File: src/rtl/uart_boot_loader.sv
// Boot loader: receives an 8N1 UART image (A5, LEN, payload, CHK), writes it word by word
// over a Wishbone classic master port, and releases the core reset once the checksum matches.
module uart_boot_loader #(
   parameter int          CLKS_PER_BIT = 434,
   parameter logic [31:0] BASE_ADDR    = 32'h0000_0000,
   parameter int          MAX_WORDS    = 4096
) (
   input  logic        clk,
   input  logic        reset_n,
   input  logic        i_uart_rx,
   output logic [31:0] o_wb_adr,
   output logic [31:0] o_wb_dat,
   output logic [3:0]  o_wb_sel,
   output logic        o_wb_we,
   output logic        o_wb_cyc,
   output logic        o_wb_stb,
   input  logic        i_wb_ack,
   output logic        o_core_rst_n,
   output logic        o_boot_done,
   output logic        o_boot_err
);
   localparam int CW = $clog2(CLKS_PER_BIT + 1);
   localparam int IW = $clog2(MAX_WORDS + 1);
   localparam logic [CW-1:0] HALF_M1 = CW'(CLKS_PER_BIT / 2 - 1);
   localparam logic [CW-1:0] FULL_M1 = CW'(CLKS_PER_BIT - 1);

   typedef enum logic [1:0] {RX_IDLE, RX_START, RX_DATA, RX_STOP} rx_state_t;
   typedef enum logic [2:0] {
      M_WAIT_MAGIC, M_LEN_LO, M_LEN_HI, M_DATA, M_WRITE, M_CHECK, M_DONE, M_ERR
   } m_state_t;

   rx_state_t     rx_state_q;
   logic          rx_s1_q, rx_s2_q, rx_prev_q;
   logic [CW-1:0] rx_cnt_q;
   logic [2:0]    rx_bit_q;
   logic [7:0]    rx_shift_q;
   logic [7:0]    byte_q;
   logic          byte_valid_q, frame_err_q;

   // Receiver: bits are sampled at their centres, timed from the start-bit midpoint.
   always_ff @(posedge clk or negedge reset_n) begin
      if (!reset_n) begin
         rx_state_q   <= RX_IDLE;
         rx_s1_q      <= 1'b1;
         rx_s2_q      <= 1'b1;
         rx_prev_q    <= 1'b1;
         rx_cnt_q     <= '0;
         rx_bit_q     <= '0;
         rx_shift_q   <= '0;
         byte_q       <= '0;
         byte_valid_q <= 1'b0;
         frame_err_q  <= 1'b0;
      end else begin
         rx_s1_q      <= i_uart_rx;
         rx_s2_q      <= rx_s1_q;
         rx_prev_q    <= rx_s2_q;
         byte_valid_q <= 1'b0;
         frame_err_q  <= 1'b0;
         case (rx_state_q)
            RX_IDLE: begin
               if (rx_prev_q && !rx_s2_q) begin
                  rx_state_q <= RX_START;
                  rx_cnt_q   <= '0;
               end
            end
            RX_START: begin
               if (rx_cnt_q == HALF_M1) begin
                  rx_cnt_q   <= '0;
                  rx_bit_q   <= '0;
                  rx_state_q <= rx_s2_q ? RX_IDLE : RX_DATA;
               end else begin
                  rx_cnt_q <= rx_cnt_q + CW'(1);
               end
            end
            RX_DATA: begin
               if (rx_cnt_q == FULL_M1) begin
                  rx_cnt_q   <= '0;
                  rx_shift_q <= {rx_s2_q, rx_shift_q[7:1]};
                  if (rx_bit_q == 3'd7) rx_state_q <= RX_STOP;
                  else                  rx_bit_q   <= rx_bit_q + 3'd1;
               end else begin
                  rx_cnt_q <= rx_cnt_q + CW'(1);
               end
            end
            RX_STOP: begin
               if (rx_cnt_q == FULL_M1) begin
                  rx_cnt_q   <= '0;
                  rx_state_q <= RX_IDLE;
                  if (rx_s2_q) begin
                     byte_valid_q <= 1'b1;
                     byte_q       <= rx_shift_q;
                  end else begin
                     frame_err_q <= 1'b1;
                  end
               end else begin
                  rx_cnt_q <= rx_cnt_q + CW'(1);
               end
            end
            default: rx_state_q <= RX_IDLE;
         endcase
      end
   end

   m_state_t      state_q;
   logic [7:0]    len_lo_q;
   logic [IW-1:0] len_q, idx_q;
   logic [1:0]    bcnt_q;
   logic [31:0]   word_q;
   logic [7:0]    chk_q;

   logic [15:0]   len_d;
   logic          len_bad_d;
   logic [IW-1:0] idx_d;
   logic [31:0]   word_d;

   assign len_d     = {byte_q, len_lo_q};
   assign len_bad_d = (len_d == 16'd0) || ({16'd0, len_d} > $unsigned(MAX_WORDS));
   assign idx_d     = idx_q + IW'(1);
   assign word_d    = {byte_q, word_q[31:8]};

   always_ff @(posedge clk or negedge reset_n) begin
      if (!reset_n) begin
         state_q      <= M_WAIT_MAGIC;
         len_lo_q     <= '0;
         len_q        <= '0;
         idx_q        <= '0;
         bcnt_q       <= '0;
         word_q       <= '0;
         chk_q        <= '0;
         o_wb_adr     <= '0;
         o_wb_dat     <= '0;
         o_wb_sel     <= '0;
         o_wb_we      <= 1'b0;
         o_wb_cyc     <= 1'b0;
         o_wb_stb     <= 1'b0;
         o_core_rst_n <= 1'b0;
         o_boot_done  <= 1'b0;
         o_boot_err   <= 1'b0;
      end else if (frame_err_q && state_q != M_DONE) begin
         state_q    <= M_ERR;
         o_boot_err <= 1'b1;
         o_wb_cyc   <= 1'b0;
         o_wb_stb   <= 1'b0;
         o_wb_we    <= 1'b0;
         o_wb_sel   <= '0;
      end else begin
         case (state_q)
            M_WAIT_MAGIC, M_ERR: begin
               if (byte_valid_q && byte_q == 8'hA5) begin
                  state_q    <= M_LEN_LO;
                  o_boot_err <= 1'b0;
                  chk_q      <= '0;
                  idx_q      <= '0;
                  bcnt_q     <= '0;
               end
            end
            M_LEN_LO: begin
               if (byte_valid_q) begin
                  len_lo_q <= byte_q;
                  state_q  <= M_LEN_HI;
               end
            end
            M_LEN_HI: begin
               if (byte_valid_q) begin
                  if (len_bad_d) begin
                     state_q    <= M_ERR;
                     o_boot_err <= 1'b1;
                  end else begin
                     len_q   <= IW'(len_d);
                     state_q <= M_DATA;
                  end
               end
            end
            M_DATA: begin
               if (byte_valid_q) begin
                  word_q <= word_d;
                  chk_q  <= chk_q + byte_q;
                  bcnt_q <= bcnt_q + 2'd1;
                  if (bcnt_q == 2'd3) begin
                     state_q  <= M_WRITE;
                     o_wb_adr <= BASE_ADDR + 32'({idx_q, 2'b00});
                     o_wb_dat <= word_d;
                     o_wb_sel <= 4'hF;
                     o_wb_we  <= 1'b1;
                     o_wb_cyc <= 1'b1;
                     o_wb_stb <= 1'b1;
                  end
               end
            end
            M_WRITE: begin
               // A new byte before the ack means the slave is too slow: abandon the cycle.
               if (byte_valid_q || i_wb_ack) begin
                  o_wb_cyc <= 1'b0;
                  o_wb_stb <= 1'b0;
                  o_wb_we  <= 1'b0;
                  o_wb_sel <= '0;
               end
               if (byte_valid_q) begin
                  state_q    <= M_ERR;
                  o_boot_err <= 1'b1;
               end else if (i_wb_ack) begin
                  idx_q   <= idx_d;
                  state_q <= (idx_d == len_q) ? M_CHECK : M_DATA;
               end
            end
            M_CHECK: begin
               if (byte_valid_q) begin
                  if (byte_q == chk_q) begin
                     state_q      <= M_DONE;
                     o_boot_done  <= 1'b1;
                     o_core_rst_n <= 1'b1;
                  end else begin
                     state_q    <= M_ERR;
                     o_boot_err <= 1'b1;
                  end
               end
            end
            M_DONE: ;
            default: state_q <= M_WAIT_MAGIC;
         endcase
      end
   end
endmodule

File: config.mk
export PLATFORM = ihp-sg13g2
export DESIGN_NAME = uart_boot_loader
export DESIGN_NICKNAME = d
export VERILOG_FILES = /design/src/rtl/uart_boot_loader.sv
export SDC_FILE = /design/constraint.sdc
export NUM_CORES = 1
export LEC_CHECK = 0
export BUFFER_PORTS_ARGS = -buffer_cell sg13g2_buf_2
export CAP_MARGIN = 10
export CORE_MARGIN = 22
export CORE_UTILIZATION = 58
export CTS_CLUSTER_DIAMETER = 200
export DETAILED_ROUTE_END_ITERATION = 16
export PLACE_DENSITY_LB_ADDON = 0.3
export SLEW_MARGIN = 10
export SYNTH_ARGS = -nofsm -noshare
export SYNTH_HDL_FRONTEND = slang
export SYNTH_SLANG_ARGS = --single-unit
File: constraint.sdc
create_clock -name clk -period 2.2 [get_ports clk]
set_clock_uncertainty 0.05 [all_clocks]
set_input_delay 0.11 -clock clk [delete_from_list [all_inputs] [get_ports clk]]
set_output_delay 0.11 -clock clk [all_outputs]
set_load 0.02 [all_outputs]
; Word level (Yosys, flattened, before mapping)
; Cells that the tools add are included.
[word_totals]
reg_bits = 166
in_bits = 4
output_inout_bits = 74
elab_cells = 162
[classes]
add_sub_neg = 5
magnitude_cmp = 1
n_eq_ne = 38
mux = 62
bitwise_logic = 2
reduce_logical = 31
[ops]
columns = cell, count
row1 = two-way mux 3 bit, 14
row2 = two-way mux 13 bit, 3
row3 = "!= test 3 bit, second input constant", 11
row4 = two-way mux 9 bit, 3
row5 = case mux 9 bit (3 select lines), 1
row6 = case mux 13 bit (2 select lines), 1
row7 = AND reduction 4 bit, 6
row8 = "!= test 2 bit, second input constant", 10
row9 = two-way mux 1 bit, 18
row10 = case mux 3 bit (6 select lines), 1
row11 = "greater-than comparator 16 x 13 -> 1 bit, second input constant", 1
row12 = logical NOT 16 bit, 1
row13 = two-way mux 2 bit, 8
row14 = two-way mux 4 bit, 4
row15 = two-way mux 8 bit, 2
row16 = case mux 8 bit (2 select lines), 1
row17 = "adder 13 x 1 -> 13 bit, second input constant", 1
row18 = == test 13 bit, 1
row19 = "== test 3 bit, second input constant", 4
row20 = AND reduction 5 bit, 2
row21 = "adder 9 x 1 -> 9 bit, second input constant", 1
row22 = "== test 9 x 8 -> 1 bit, second input constant", 1
row23 = "== test 9 bit, second input constant", 1
row24 = AND reduction 3 bit, 3
row25 = other kinds (30), 40

; Longest topological paths before layout
; Gate-level depths: netlist of the first run.
[depth]
depth_word = 7
depth_mapped = 11

; Least setup slack after synthesis of the first run
; Ideal clock, no wire load.
[synth_path]
kind = register -> register
from = register idx_q[6]
to = register state_q[2]
t_arrival_ns = 1.396
required_ns = 2.033
path_slack_ns = 0.638
stages_incl_launch_ff = 10
n_path_buf = 2
period_less_slack_ns = 1.562
cell_sequence = dfrbpq_1 > buf_16 > nand3_1 > nor4_2 > and3_1 > buf_8 > xnor2_1 > a221oi_1 > nor4_2 > a21o_1
[synth_via]
elab_chain_cells = 7
[synth_lines]
columns = element, line_no
row1 = start: declaration, 106  ; logic [IW-1:0] len_q, idx_q;
row2 = start signal: assignment, 202  ; idx_q <= idx_d;
row3 = adder 13 x 1 -> 13 bit, 118  ; assign idx_d = idx_q + IW'(1);
row4 = == test 13 bit, 203  ; state_q <= (idx_d == len_q) ? M_CHECK : M_DATA;
row5 = two-way mux 3 bit, 203
row6 = two-way mux 3 bit, 201  ; end else if (i_wb_ack) begin
row7 = two-way mux 3 bit, 198  ; if (byte_valid_q) begin
row8 = case mux 3 bit (6 select lines), 147  ; case (state_q)
row9 = two-way mux 3 bit, 139  ; end else if (frame_err_q && state_q != M_DONE) begin
row10 = end signal: assignment, 203
row11 = end: declaration, 104  ; m_state_t state_q;
; No other way between the ends. The select of a mux whose other input is x is not followed.
; A chain may end at the register's enable or synchronous reset.

; Worst setup path after layout of the first run
[layout_path]
from = register idx_q[5]
to = register state_q[2]
; Same word-level chain as after synthesis.

==> summary.md, run 1 <==
| Metric | Value |
|---|---|
| Yosys reg bits | 154 |
| CP startpoint kind | register |
| Drt first-iter violations | 311 |
| Worst R2R Path Depth | 7 |
| Drt first pass iters | 4 |
| R2r setup slk | 0.40 ns |
| Min cycle time layout | 1.800 ns |
| Area post-placement | 0.01421 mm2 |
| Main combinational cell family by area after synthesis | simple AND/OR/NAND/NOR gates |
| Max Root-Sink Buffers | 3 |
| Commonest non-fill, non-tap cell in the layout | dfrbpq_1 |
| Run status | finished, violations left |
| Count of different cell masters after synthesis | 33 |
| Row cnt | 40 |
| Die X-Extent | 198.0 um |
| Post-layout util | 68.02% |
| Wl on Metal2 | 12,710 um |
| Post-synthesis mux area share | 12.83% |
| Worst-margin pin slew | 0.4049 ns |
| Port Buffers | 58 |
| Final ANT Viol Nets | 0 |
| Worst EP required | 2.40 ns |
| Die area | 0.03919 mm2 |
| Clk root buf | buf_8 |
| Largest net degree at the start of global routing | 17 |
| HPWL after DPL | 17,410 um |
| Crit path capture type | register |
| Final instance area | 0.01580 mm2 |
| Maximum clock rate | 555.5 MHz |
| Tapcells | 0 |
| Failing checks | fanout limit |
| Total CTS buffers | 49 |
| # clock sinks | 154 |
| Vias in the first global route | 5,621 |
| Vias after detailed routing | 5,539 |
| Commonest cells after routing, fill and taps aside | dfrbpq_1 (154), mux2_1 (95), o21ai_1 (79) |
| Clock transition at path regs | 0.03 ns |
| Final Max Slew Viols | 0 |
| XOR/XNOR Fraction of Synth Area | 2.745% |
| WL final | 23,780 um |
| Routed wl Metal3 | 10,320 um |
| Pleak | 584.3 nW |
| Pre-CTS setup slack | 0.4157 ns |
| CP max stage delay | 0.30 ns |
| Starting Density | 59.20% |
| Final nets | 856 |
| Final setup violation count | 0 |
| CTS tree | built |
| Avg WL per Cell | 27.78 um |
| I/O pins | 78 |
| Slew HR | 83.85% |
| Worst setup path startpoint | idx_q[5]$_DFFE_PN0P_ |
| Die height | 198.0 um |
| Post_cts resized | 0 |
| Syn-to-layout area delta | 14.89% |
| Total global-route track usage | 8.127% |
| PwrDens | 459.5 mW/mm2 |
| Min-Delay Path Class | reg -> reg |
| Gpl congestion | 0.5385 |
| CP endpoint | state_q[2]$_DFFE_PN0P_ |
| Worst vdd ir | 6.749 mV |
| Mapped cell area | 0.01375 mm2 |
| Inserted Diodes | 0 |
| Max-cap viol count | 0 |
| Metal4 wire length | 750 um |
| Post-synthesis compound-gate area fraction | 9.684% |
| Max-fanout violation count | 1 |
| Critical path fanouts, max | 7 |
| CTS H-Tree Depth | 5 |
| FF-to-FF End | state_q[2]$_DFFE_PN0P_ |
| DRC Markers | 0 |
| WS Path Type | reg -> reg |
| Crit path top cell by count | nor4_2 |
| Vias/cell | 6.471 |
| Simple-gate share of the synthesized area | 13.67% |
| Sequential share of the synthesized area | 54.87% |
| Setup TNS | 0 ns |
| CORE AREA | 0.02322 mm2 |
| First-pass GRT wire length | 37,410 um |
| Layout cell share with drive strength beyond 1 | 13.55% |
| Tot Pwr | 7.259 mW |
| Latest clock arrival within the worst-skew pair | 0.38 ns |
| Remaining global-route overflow | 0 |
| Cells after synthesis | 728 |
| RSZ-0062 raised after global routing | false |
| Beginning of the worst register-to-register path | idx_q[5]$_DFFE_PN0P_ |
| Slowest CP cell | nor4_2 |
| Final worst-path cycle share | 81.82% |
| Worst path cell trace | nand3_1 -> nor4_2 -> and3_1 -> xnor2_1 -> a221oi_1 -> nor4_2 -> a21o_1 |
| Final Hold Viols | 0 |
| Synthesized area per cell | 18.89 um2 |
| Syn. warnings | 1 |
| CP arrival | 2.00 ns |
| Final worst slack | 0.4000 ns |
| Antenna violations before repair | 0 |
-- critical path: cells and delay by family, from the launching register on --
kind	cells	cell delay [ns]
compound gates	2	0.27
xor+xnor	1	0.13
flops	1	0.24
simple gates	4	1.00
-- cell type report --
class	instances	area (um2)
inverter	20	108.9
clock inverter	6	32.66
clock buffer	49	1504
multi-input combinational	474	5352
sequential	154	7544
fill	1032	7428
tie	19	137.9
timing repair buffer	134	1116
-- cells by family (layout without fill, tap and decap cells) --
family	count (synthesis)	after routing
AOI/OAI and AO/OA	137	137
xor gates and xnor gates	26	26
buffers and inverters	99	209
DFF	154	154
muxes	97	97
other	1	19
and+or+nand+nor	214	214
-- power by group --
group	switching (mW)	internal [mW]	total, mW
sequential	0.0463	3.86	3.91
clock	0.952	2.16	3.12
combinational	0.151	0.0860	0.237
-- layer usage --
layer	share of wire (%)	global-route usage (%)	vias to the layer above
Metal5	0	0	-
Metal4	3.2	0.1478	0
Metal3	43	12.29	151
Metal2	53	21.11	2539
Metal1	-	-	2849
-- sequential cells by signal, summed over array words and instances, names as in the netlist --
register      cells
o_wb_dat         32
word_q           24
idx_q            13
len_q            13
o_wb_adr         13
rx_cnt_q          9
byte_q            8
chk_q             8
len_lo_q          8
rx_shift_q        8
rx_bit_q          3
state_q           3
bcnt_q            2
rx_state_q        2
byte_valid_q      1
frame_err_q       1
o_boot_done       1
o_boot_err        1
o_wb_sel          1
rx_prev_q         1
rx_s1_q           1
rx_s2_q           1
-- metrics by stage --
| step | std cells | hold WS, ns |
|---|---|---|
| CTS | 856 | 0.1422 |
| detailed placement | 798 | 0.1356 |
| finish | 856 | 0.1420 |
| floorplan | 746 | 0.1108 |
| global route | 856 | 0.1241 |
| global placement | 798 | 0.1342 |
-- synth_stat cells --
library cell    n  area share [%]
dfrbpq_1      154              55
mux2_1         95              13
o21ai_1        79             5.2
nand2_1        63             3.3
buf_1          58             3.1
nor2_1         41             2.2
a21oi_1        33             2.2
nand3_1        21             1.4
inv_1          20            0.79
and2_1         16             1.1
xnor2_1        15             1.6
a21o_1         12             1.1
buf_2          12            0.79
nor4_1         11            0.87
xor2_1         11             1.2
nand2b_1       10            0.66
nor3_1         10            0.66
nor2b_1         9            0.59
nand3b_1        8            0.74
nand4_1         8            0.63
a22oi_1         7            0.55
or2_1           7            0.46
a221oi_1        6            0.63
buf_8           5            0.86
and3_1          4            0.37
buf_4           3            0.32
nor4_2          3            0.48
mux2_2          2            0.29
buf_16          1            0.33
nor2_2          1           0.079
or3_1           1           0.092
or4_1           1            0.11
tielo           1           0.053
-- timing repair --
item                                   4_1_cts  5_1_grt
setup buffers                                0        0
hold buffers                                 3        0
endpoints found under the hold margin        4        0
-- worst min-delay path by stage --
stage	startpoint	endpoint	slack, ns	depth (start not counted)
2_1_floorplan	i_uart_rx	rx_s1_q$_DFF_PN1_	0.11	1
3_3_place_gp	rx_s1_q$_DFF_PN1_	rx_s2_q$_DFF_PN1_	0.13	0
3_5_place_dp	rx_s1_q$_DFF_PN1_	rx_s2_q$_DFF_PN1_	0.14	0
4_1_cts	i_uart_rx	rx_s1_q$_DFF_PN1_	0.14	3
5_1_grt	i_uart_rx	rx_s1_q$_DFF_PN1_	0.12	3
6_report	rx_s1_q$_DFF_PN1_	rx_s2_q$_DFF_PN1_	0.14	0
(Power assumes the default switching activity.)
==> run 2: changes to the inputs <==
Settings changed: CORE_UTILIZATION 58 to 53.
Clock period 2.2 ns to 1.6 ns, I/O delays scaled along.
==> run 2 against run 1 <==
Compared with the run above:
- power rose by 37%
- sequential share of layout area is 0.70 points lower
- via count increased by 1.0%
- the flow still finishes with violations (fanout limit)
- critical path type unchanged
- largest power group unchanged
==> summary.md, run 2 (synthesis results as in run 1) <==
| Metric | Value |
|---|---|
| Setup TNS | 0 ns |
| Commonest non-fill, non-tap cell in the layout | dfrbpq_1 |
| Post-layout util | 62.79% |
| Worst vdd ir | 5.568 mV |
| Max-fanout violation count | 1 |
| Register area | 0.007544 mm2 |
| Total global-route track usage | 7.733% |
| Maximum clock rate | 643.6 MHz |
| Vias/cell | 6.336 |
| Pleak | 714.6 nW |
| Final setup violation count | 0 |
| Multi-input gate area | 0.005372 mm2 |
| Placed cells | 825 |
| First-pass GRT wire length | 38,360 um |
| RSZ-0062 raised after global routing | true |
| Beginning of the worst register-to-register path | byte_q[0]$_DFFE_PN0P_ |
| Max-cap viol count | 0 |
| Run status | finished, violations left |
| Failing checks | fanout limit |
| Inserted Diodes | 0 |
| Row cnt | 42 |
| Final worst-path cycle share | 97.12% |
| Largest net degree at the start of global routing | 17 |
| Final hold slack | 0.07600 ns |
| Clk root buf | buf_8 |
| WS Path Type | reg -> reg |
| Max Root-Sink Buffers | 3 |
| Worst-margin pin slew | 0.2973 ns |
| R2r setup slk | 0.05 ns |
| HPWL after DPL | 18,110 um |
| Antenna violations before repair | 0 |
| Final nets | 883 |
| Crit path capture type | register |
| Final Max Slew Viols | 0 |
| Total CTS buffers | 49 |
| Worst R2R Path Depth | 8 |
| CP arrival | 1.72 ns |
| CORE AREA | 0.02553 mm2 |
| Drt first-iter violations | 325 |
| Latest clock arrival within the worst-skew pair | 0.37 ns |
| Worst EP required | 1.77 ns |
| Tot Pwr | 9.965 mW |
| Die area | 0.04205 mm2 |
| Non-Filler Instances | 883 |
| CP startpoint kind | register |
| Slew HR | 88.14% |
| Wl on Metal2 | 12,830 um |
| Metal4 wire length | 495 um |
| Drt first pass iters | 4 |
| WL final | 24,340 um |
| DRC Markers | 0 |
| Commonest cells after routing, fill and taps aside | dfrbpq_1 (154), mux2_1 (95), buf_1 (84) |
| Min cycle time layout | 1.554 ns |
| Fill cells | 1,196 |
| Final ANT Viol Nets | 0 |
| Vias after detailed routing | 5,595 |
| DR top layer | Metal4 |
| Die height | 205.1 um |
| CTS tree | built |
| CTS H-Tree Depth | 5 |
| PwrDens | 621.6 mW/mm2 |
| Clock transition at path regs | 0.03 ns |
| Vias in the first global route | 5,790 |
| I/O pins | 78 |
| Routed wl Metal3 | 11,020 um |
| Tapcells | 0 |
| Remaining global-route overflow | 0 |
| Final Hold Viols | 0 |
| FF-to-FF End | chk_q[7]$_DFFE_PN0P_ |
| # clock sinks | 154 |
| Gpl congestion | 0.5424 |
| Min-Delay Path Class | in -> async |
| Avg WL per Cell | 27.56 um |
| Layout cell share with drive strength beyond 1 | 15.29% |
| Die X-Extent | 205.1 um |
| Largest regs | o_wb_dat (32), word_q (24) |
| Starting Density | 53.86% |
| Max reg flops | 32 |
| Reg with most FFs | o_wb_dat |
| Port Buffers | 58 |
| Critical path fanouts, max | 7 |
| Syn-to-layout area delta | 16.59% |
run 2: layout make-up:
class,instances,area share (%)
flip-flops and latches,154,47.06
repair buffers,161,8.285
clock inverters,6,0.2037
tie cells,19,0.8602
clock buffers,49,9.383
inverters,20,0.6904
multi-input cells,474,33.51
run 2: what timing repair did:
item,in CTS,in global routing
resized for setup,1,9
hold buffers,2,0
setup buffers,0,1
hold endpoints to repair,2,0
setup endpoints to repair,1,15
pin swaps,0,5
cloned,0,0
run 2: critical path, stage by stage, from the launching register on:
cell and delay (ns):
dfrbpq_1 0.21, buf_2 0.13, a22oi_1 0.13, or3_1 0.14, a221oi_1 0.09, nor4_2 0.29
a21oi_1 0.13, and3_1 0.11, a221oi_1 0.13
run 2: stage by stage:
step / worst slack [ns] / area [um2]
final: 0.04615 / 16030
after floorplan: 0.03752 / 13880
after global routing: -0.02914 / 16030
after detailed placement: 0.007220 / 14420
after CTS: 0.02507 / 16000
after global placement: 0.1187 / 14420
run 2: report_power, final:
group,switching (mW),internal (mW)
Combinational,0.220,0.124
Sequential,0.0497,5.31
Clock,1.29,2.97
run 2: worst max-delay path by stage:
stage / from / end / slack [ns] / cells past startpoint
detailed placement: byte_q[0]$_DFFE_PN0P_ / chk_q[7]$_DFFE_PN0P_ / 0.007 / 8
CTS: byte_q[0]$_DFFE_PN0P_ / chk_q[7]$_DFFE_PN0P_ / 0.03 / 8
global placement: byte_q[0]$_DFFE_PN0P_ / chk_q[7]$_DFFE_PN0P_ / 0.12 / 8
global route: idx_q[0]$_DFFE_PN0P_ / state_q[1]$_DFFE_PN0P_ / -0.03 / 8
finish: byte_q[0]$_DFFE_PN0P_ / chk_q[7]$_DFFE_PN0P_ / 0.05 / 8
floorplan: idx_q[6]$_DFFE_PN0P_ / state_q[2]$_DFFE_PN0P_ / 0.04 / 9
run 2: per-layer routing:
layer | GRT usage [%] | up-vias
Metal1 | - | 2901
Metal2 | 18.90 | 2588
Metal3 | 12.62 | 106
Metal4 | 0.1053 | 0
Metal5 | 0 | -
==> run 3: changes to the inputs <==
Settings changed: CORE_UTILIZATION 53 to 58.
Clock period 1.6 ns to 1.62 ns, I/O delays scaled along.
==> run 3 against run 2 <==
Compared with the run above:
- clock power shrank 0.9%
- cell count shrank 0.11%
- combinational power down 1%
- largest cell class unchanged
- the run still ends with fanout limit unresolved
- sequential power fell by 1%
- power fell by 1.1%
- routed wire length increased by 0.25%
==> summary.md, run 3 (synthesis results as in run 1) <==
| Metric | Value |
|---|---|
| Run status | finished, violations left |
| Failing checks | fanout limit |
| Critical path fanouts, max | 8 |
| Final Hold Viols | 0 |
| I/O pins | 78 |
| Syn-to-layout area delta | 16.92% |
| Min cycle time layout | 1.544 ns |
| RSZ-0062 raised after global routing | false |
| Commonest cells after routing, fill and taps aside | dfrbpq_1 (153), mux2_1 (95), buf_1 (86) |
| Tapcells | 0 |
| Post-layout util | 69.22% |
| Final hold slack | 0.1355 ns |
| WS Path Type | reg -> reg |
| Pleak | 576.9 nW |
| Crit path capture type | register |
| Max Root-Sink Buffers | 3 |
| Clock transition at path regs | 0.03 ns |
| Largest regs | o_wb_dat (32), word_q (24) |
| Die X-Extent | 198.0 um |
| Slowest CP cell | nor4_2 |
| WL final | 24,400 um |
| Reg with most FFs | o_wb_dat |
| Layout cell share with drive strength beyond 1 | 15.19% |
| Vias/cell | 6.565 |
| Area post-placement | 0.01442 mm2 |
| Total global-route track usage | 8.379% |
| CP delay by family, top | simple AND/OR/NAND/NOR gates |
| Latest clock arrival within the worst-skew pair | 0.37 ns |
| Gpl congestion | 0.5393 |
| Maximum clock rate | 647.5 MHz |
| Row cnt | 40 |
| Die height | 198.0 um |
| Slew HR | 84.39% |
| Vias after detailed routing | 5,790 |
| CORE AREA | 0.02322 mm2 |
| Inserted Diodes | 0 |
| Avg WL per Cell | 27.66 um |
| Largest net degree at the start of global routing | 17 |
| Final instance area | 0.01608 mm2 |
| CP startpoint kind | register |
| PwrDens | 613.0 mW/mm2 |
| Crit path top cell by count | a221oi_1 |
| Remaining global-route overflow | 0 |
| Drt first-iter violations | 360 |
| First-pass GRT wire length | 38,350 um |
| CTS H-Tree Depth | 5 |
| CP arrival | 1.72 ns |
| Max-cap viol count | 0 |
| Die area | 0.03919 mm2 |
| # clock sinks | 154 |
| Min-Delay Path Class | in -> reg |
| HPWL after DPL | 17,780 um |
| Antenna violations before repair | 0 |
| Fill cells | 985 |
| Clk root buf | buf_8 |
| Final nets | 882 |
| CTS tree | built |
| Worst-margin pin slew | 0.3914 ns |
| Max-fanout violation count | 1 |
| Worst path cell trace | buf_4 -> a22oi_1 -> or3_1 -> a221oi_1 -> nor4_2 -> a21oi_1 -> and3_1 -> a221oi_1 |
| Setup TNS | 0 ns |
| DRC Markers | 0 |
| Starting Density | 59.20% |
| Commonest non-fill, non-tap cell in the layout | dfrbpq_1 |
| Worst vdd ir | 4.321 mV |
| Port Buffers | 58 |
| Total CTS buffers | 49 |
| Final Max Slew Viols | 0 |
| Vias in the first global route | 5,852 |
| Drt first pass iters | 4 |
| Final setup violation count | 0 |
| Tot Pwr | 9.854 mW |
| Worst EP required | 1.80 ns |
| Final ANT Viol Nets | 0 |
| Bufs and invs on worst path | 1 |
| Final worst-path cycle share | 95.33% |
| CP max stage delay | 0.28 ns |
| Max reg flops | 32 |
## run 3: cell count changes in the layout (fill, tap and decap cells not counted)
cell and delta:
buf_2 -9, and2_1 -1, buf_8 +1, buf_4 +4, nor4_2 +1, and2_2 +1, dfrbpq_1 -1, buf_1 +2
dfrbpq_2 +1, nor4_1 -1, dlygate4sd3_1 +1
## run 3: worst min-delay path, stage by stage
cell,delay (ns)
dlygate4sd3_1,0.34
buf_2,0.07
inv_1,0.02
## run 3: where the power goes
| part | switching [mW] | internal (mW) |
|---|---|---|
| combinational | 0.217 | 0.123 |
| clock | 1.28 | 2.94 |
| sequential | 0.0548 | 5.24 |
## run 3: area by class of cell
cell class,count,area (um2),area share [%]
flip-flops and latches,154,7546,46.94
multi-input cells,474,5385,33.50
clock buffers,49,1504,9.357
repair buffers,160,1359,8.454
tie cells,19,137.9,0.8578
inverters,20,110.7,0.6885
clock inverters,6,32.66,0.2032
## run 3: routing by layer
metal | vias to the layer above | GRT usage (%) | wire length [um]
Metal2 | 2669 | 20.92 | 12270
Metal5 | - | 0 | 0
Metal3 | 213 | 13.33 | 11060
Metal1 | 2908 | - | -
Metal4 | 0 | 0.1251 | 1073
## run 3: through the flow
stage / setup WS (ns) / instances
final: 0.07567 / 882
after global routing: 0.001780 / 882
after CTS: 0.02061 / 879
after detailed placement: 0.01858 / 821
after global placement: 0.1077 / 821
after floorplan: 0.05752 / 746
## run 3: repair_timing
| item | 4_1_cts | 5_1_grt |
|---|---|---|
| gates resized for setup | 0 | 13 |
| setup buffers | 0 | 3 |
| setup endpoints to repair | 0 | 14 |
| hold buffers | 3 | 0 |
| endpoints found under the hold margin | 4 | 0 |
## run 3: final timing paths
path                                  startpoint                      end  slack, ns  depth (start not counted)
setup / recovery           byte_q[1]$_DFFE_PN0P_     chk_q[7]$_DFFE_PN0P_       0.08                          8
hold / removal                         i_uart_rx        rx_s1_q$_DFF_PN1_       0.14                          3
setup reg to reg           byte_q[1]$_DFFE_PN0P_     chk_q[7]$_DFFE_PN0P_       0.08                          8
hold reg to reg                rx_s1_q$_DFF_PN1_        rx_s2_q$_DFF_PN1_       0.14                          0
max in group asynchronous                reset_n  rx_bit_q[2]$_DFFE_PN0P_       0.62                          5
min in group asynchronous                reset_n   state_q[2]$_DFFE_PN0P_       0.29                          2
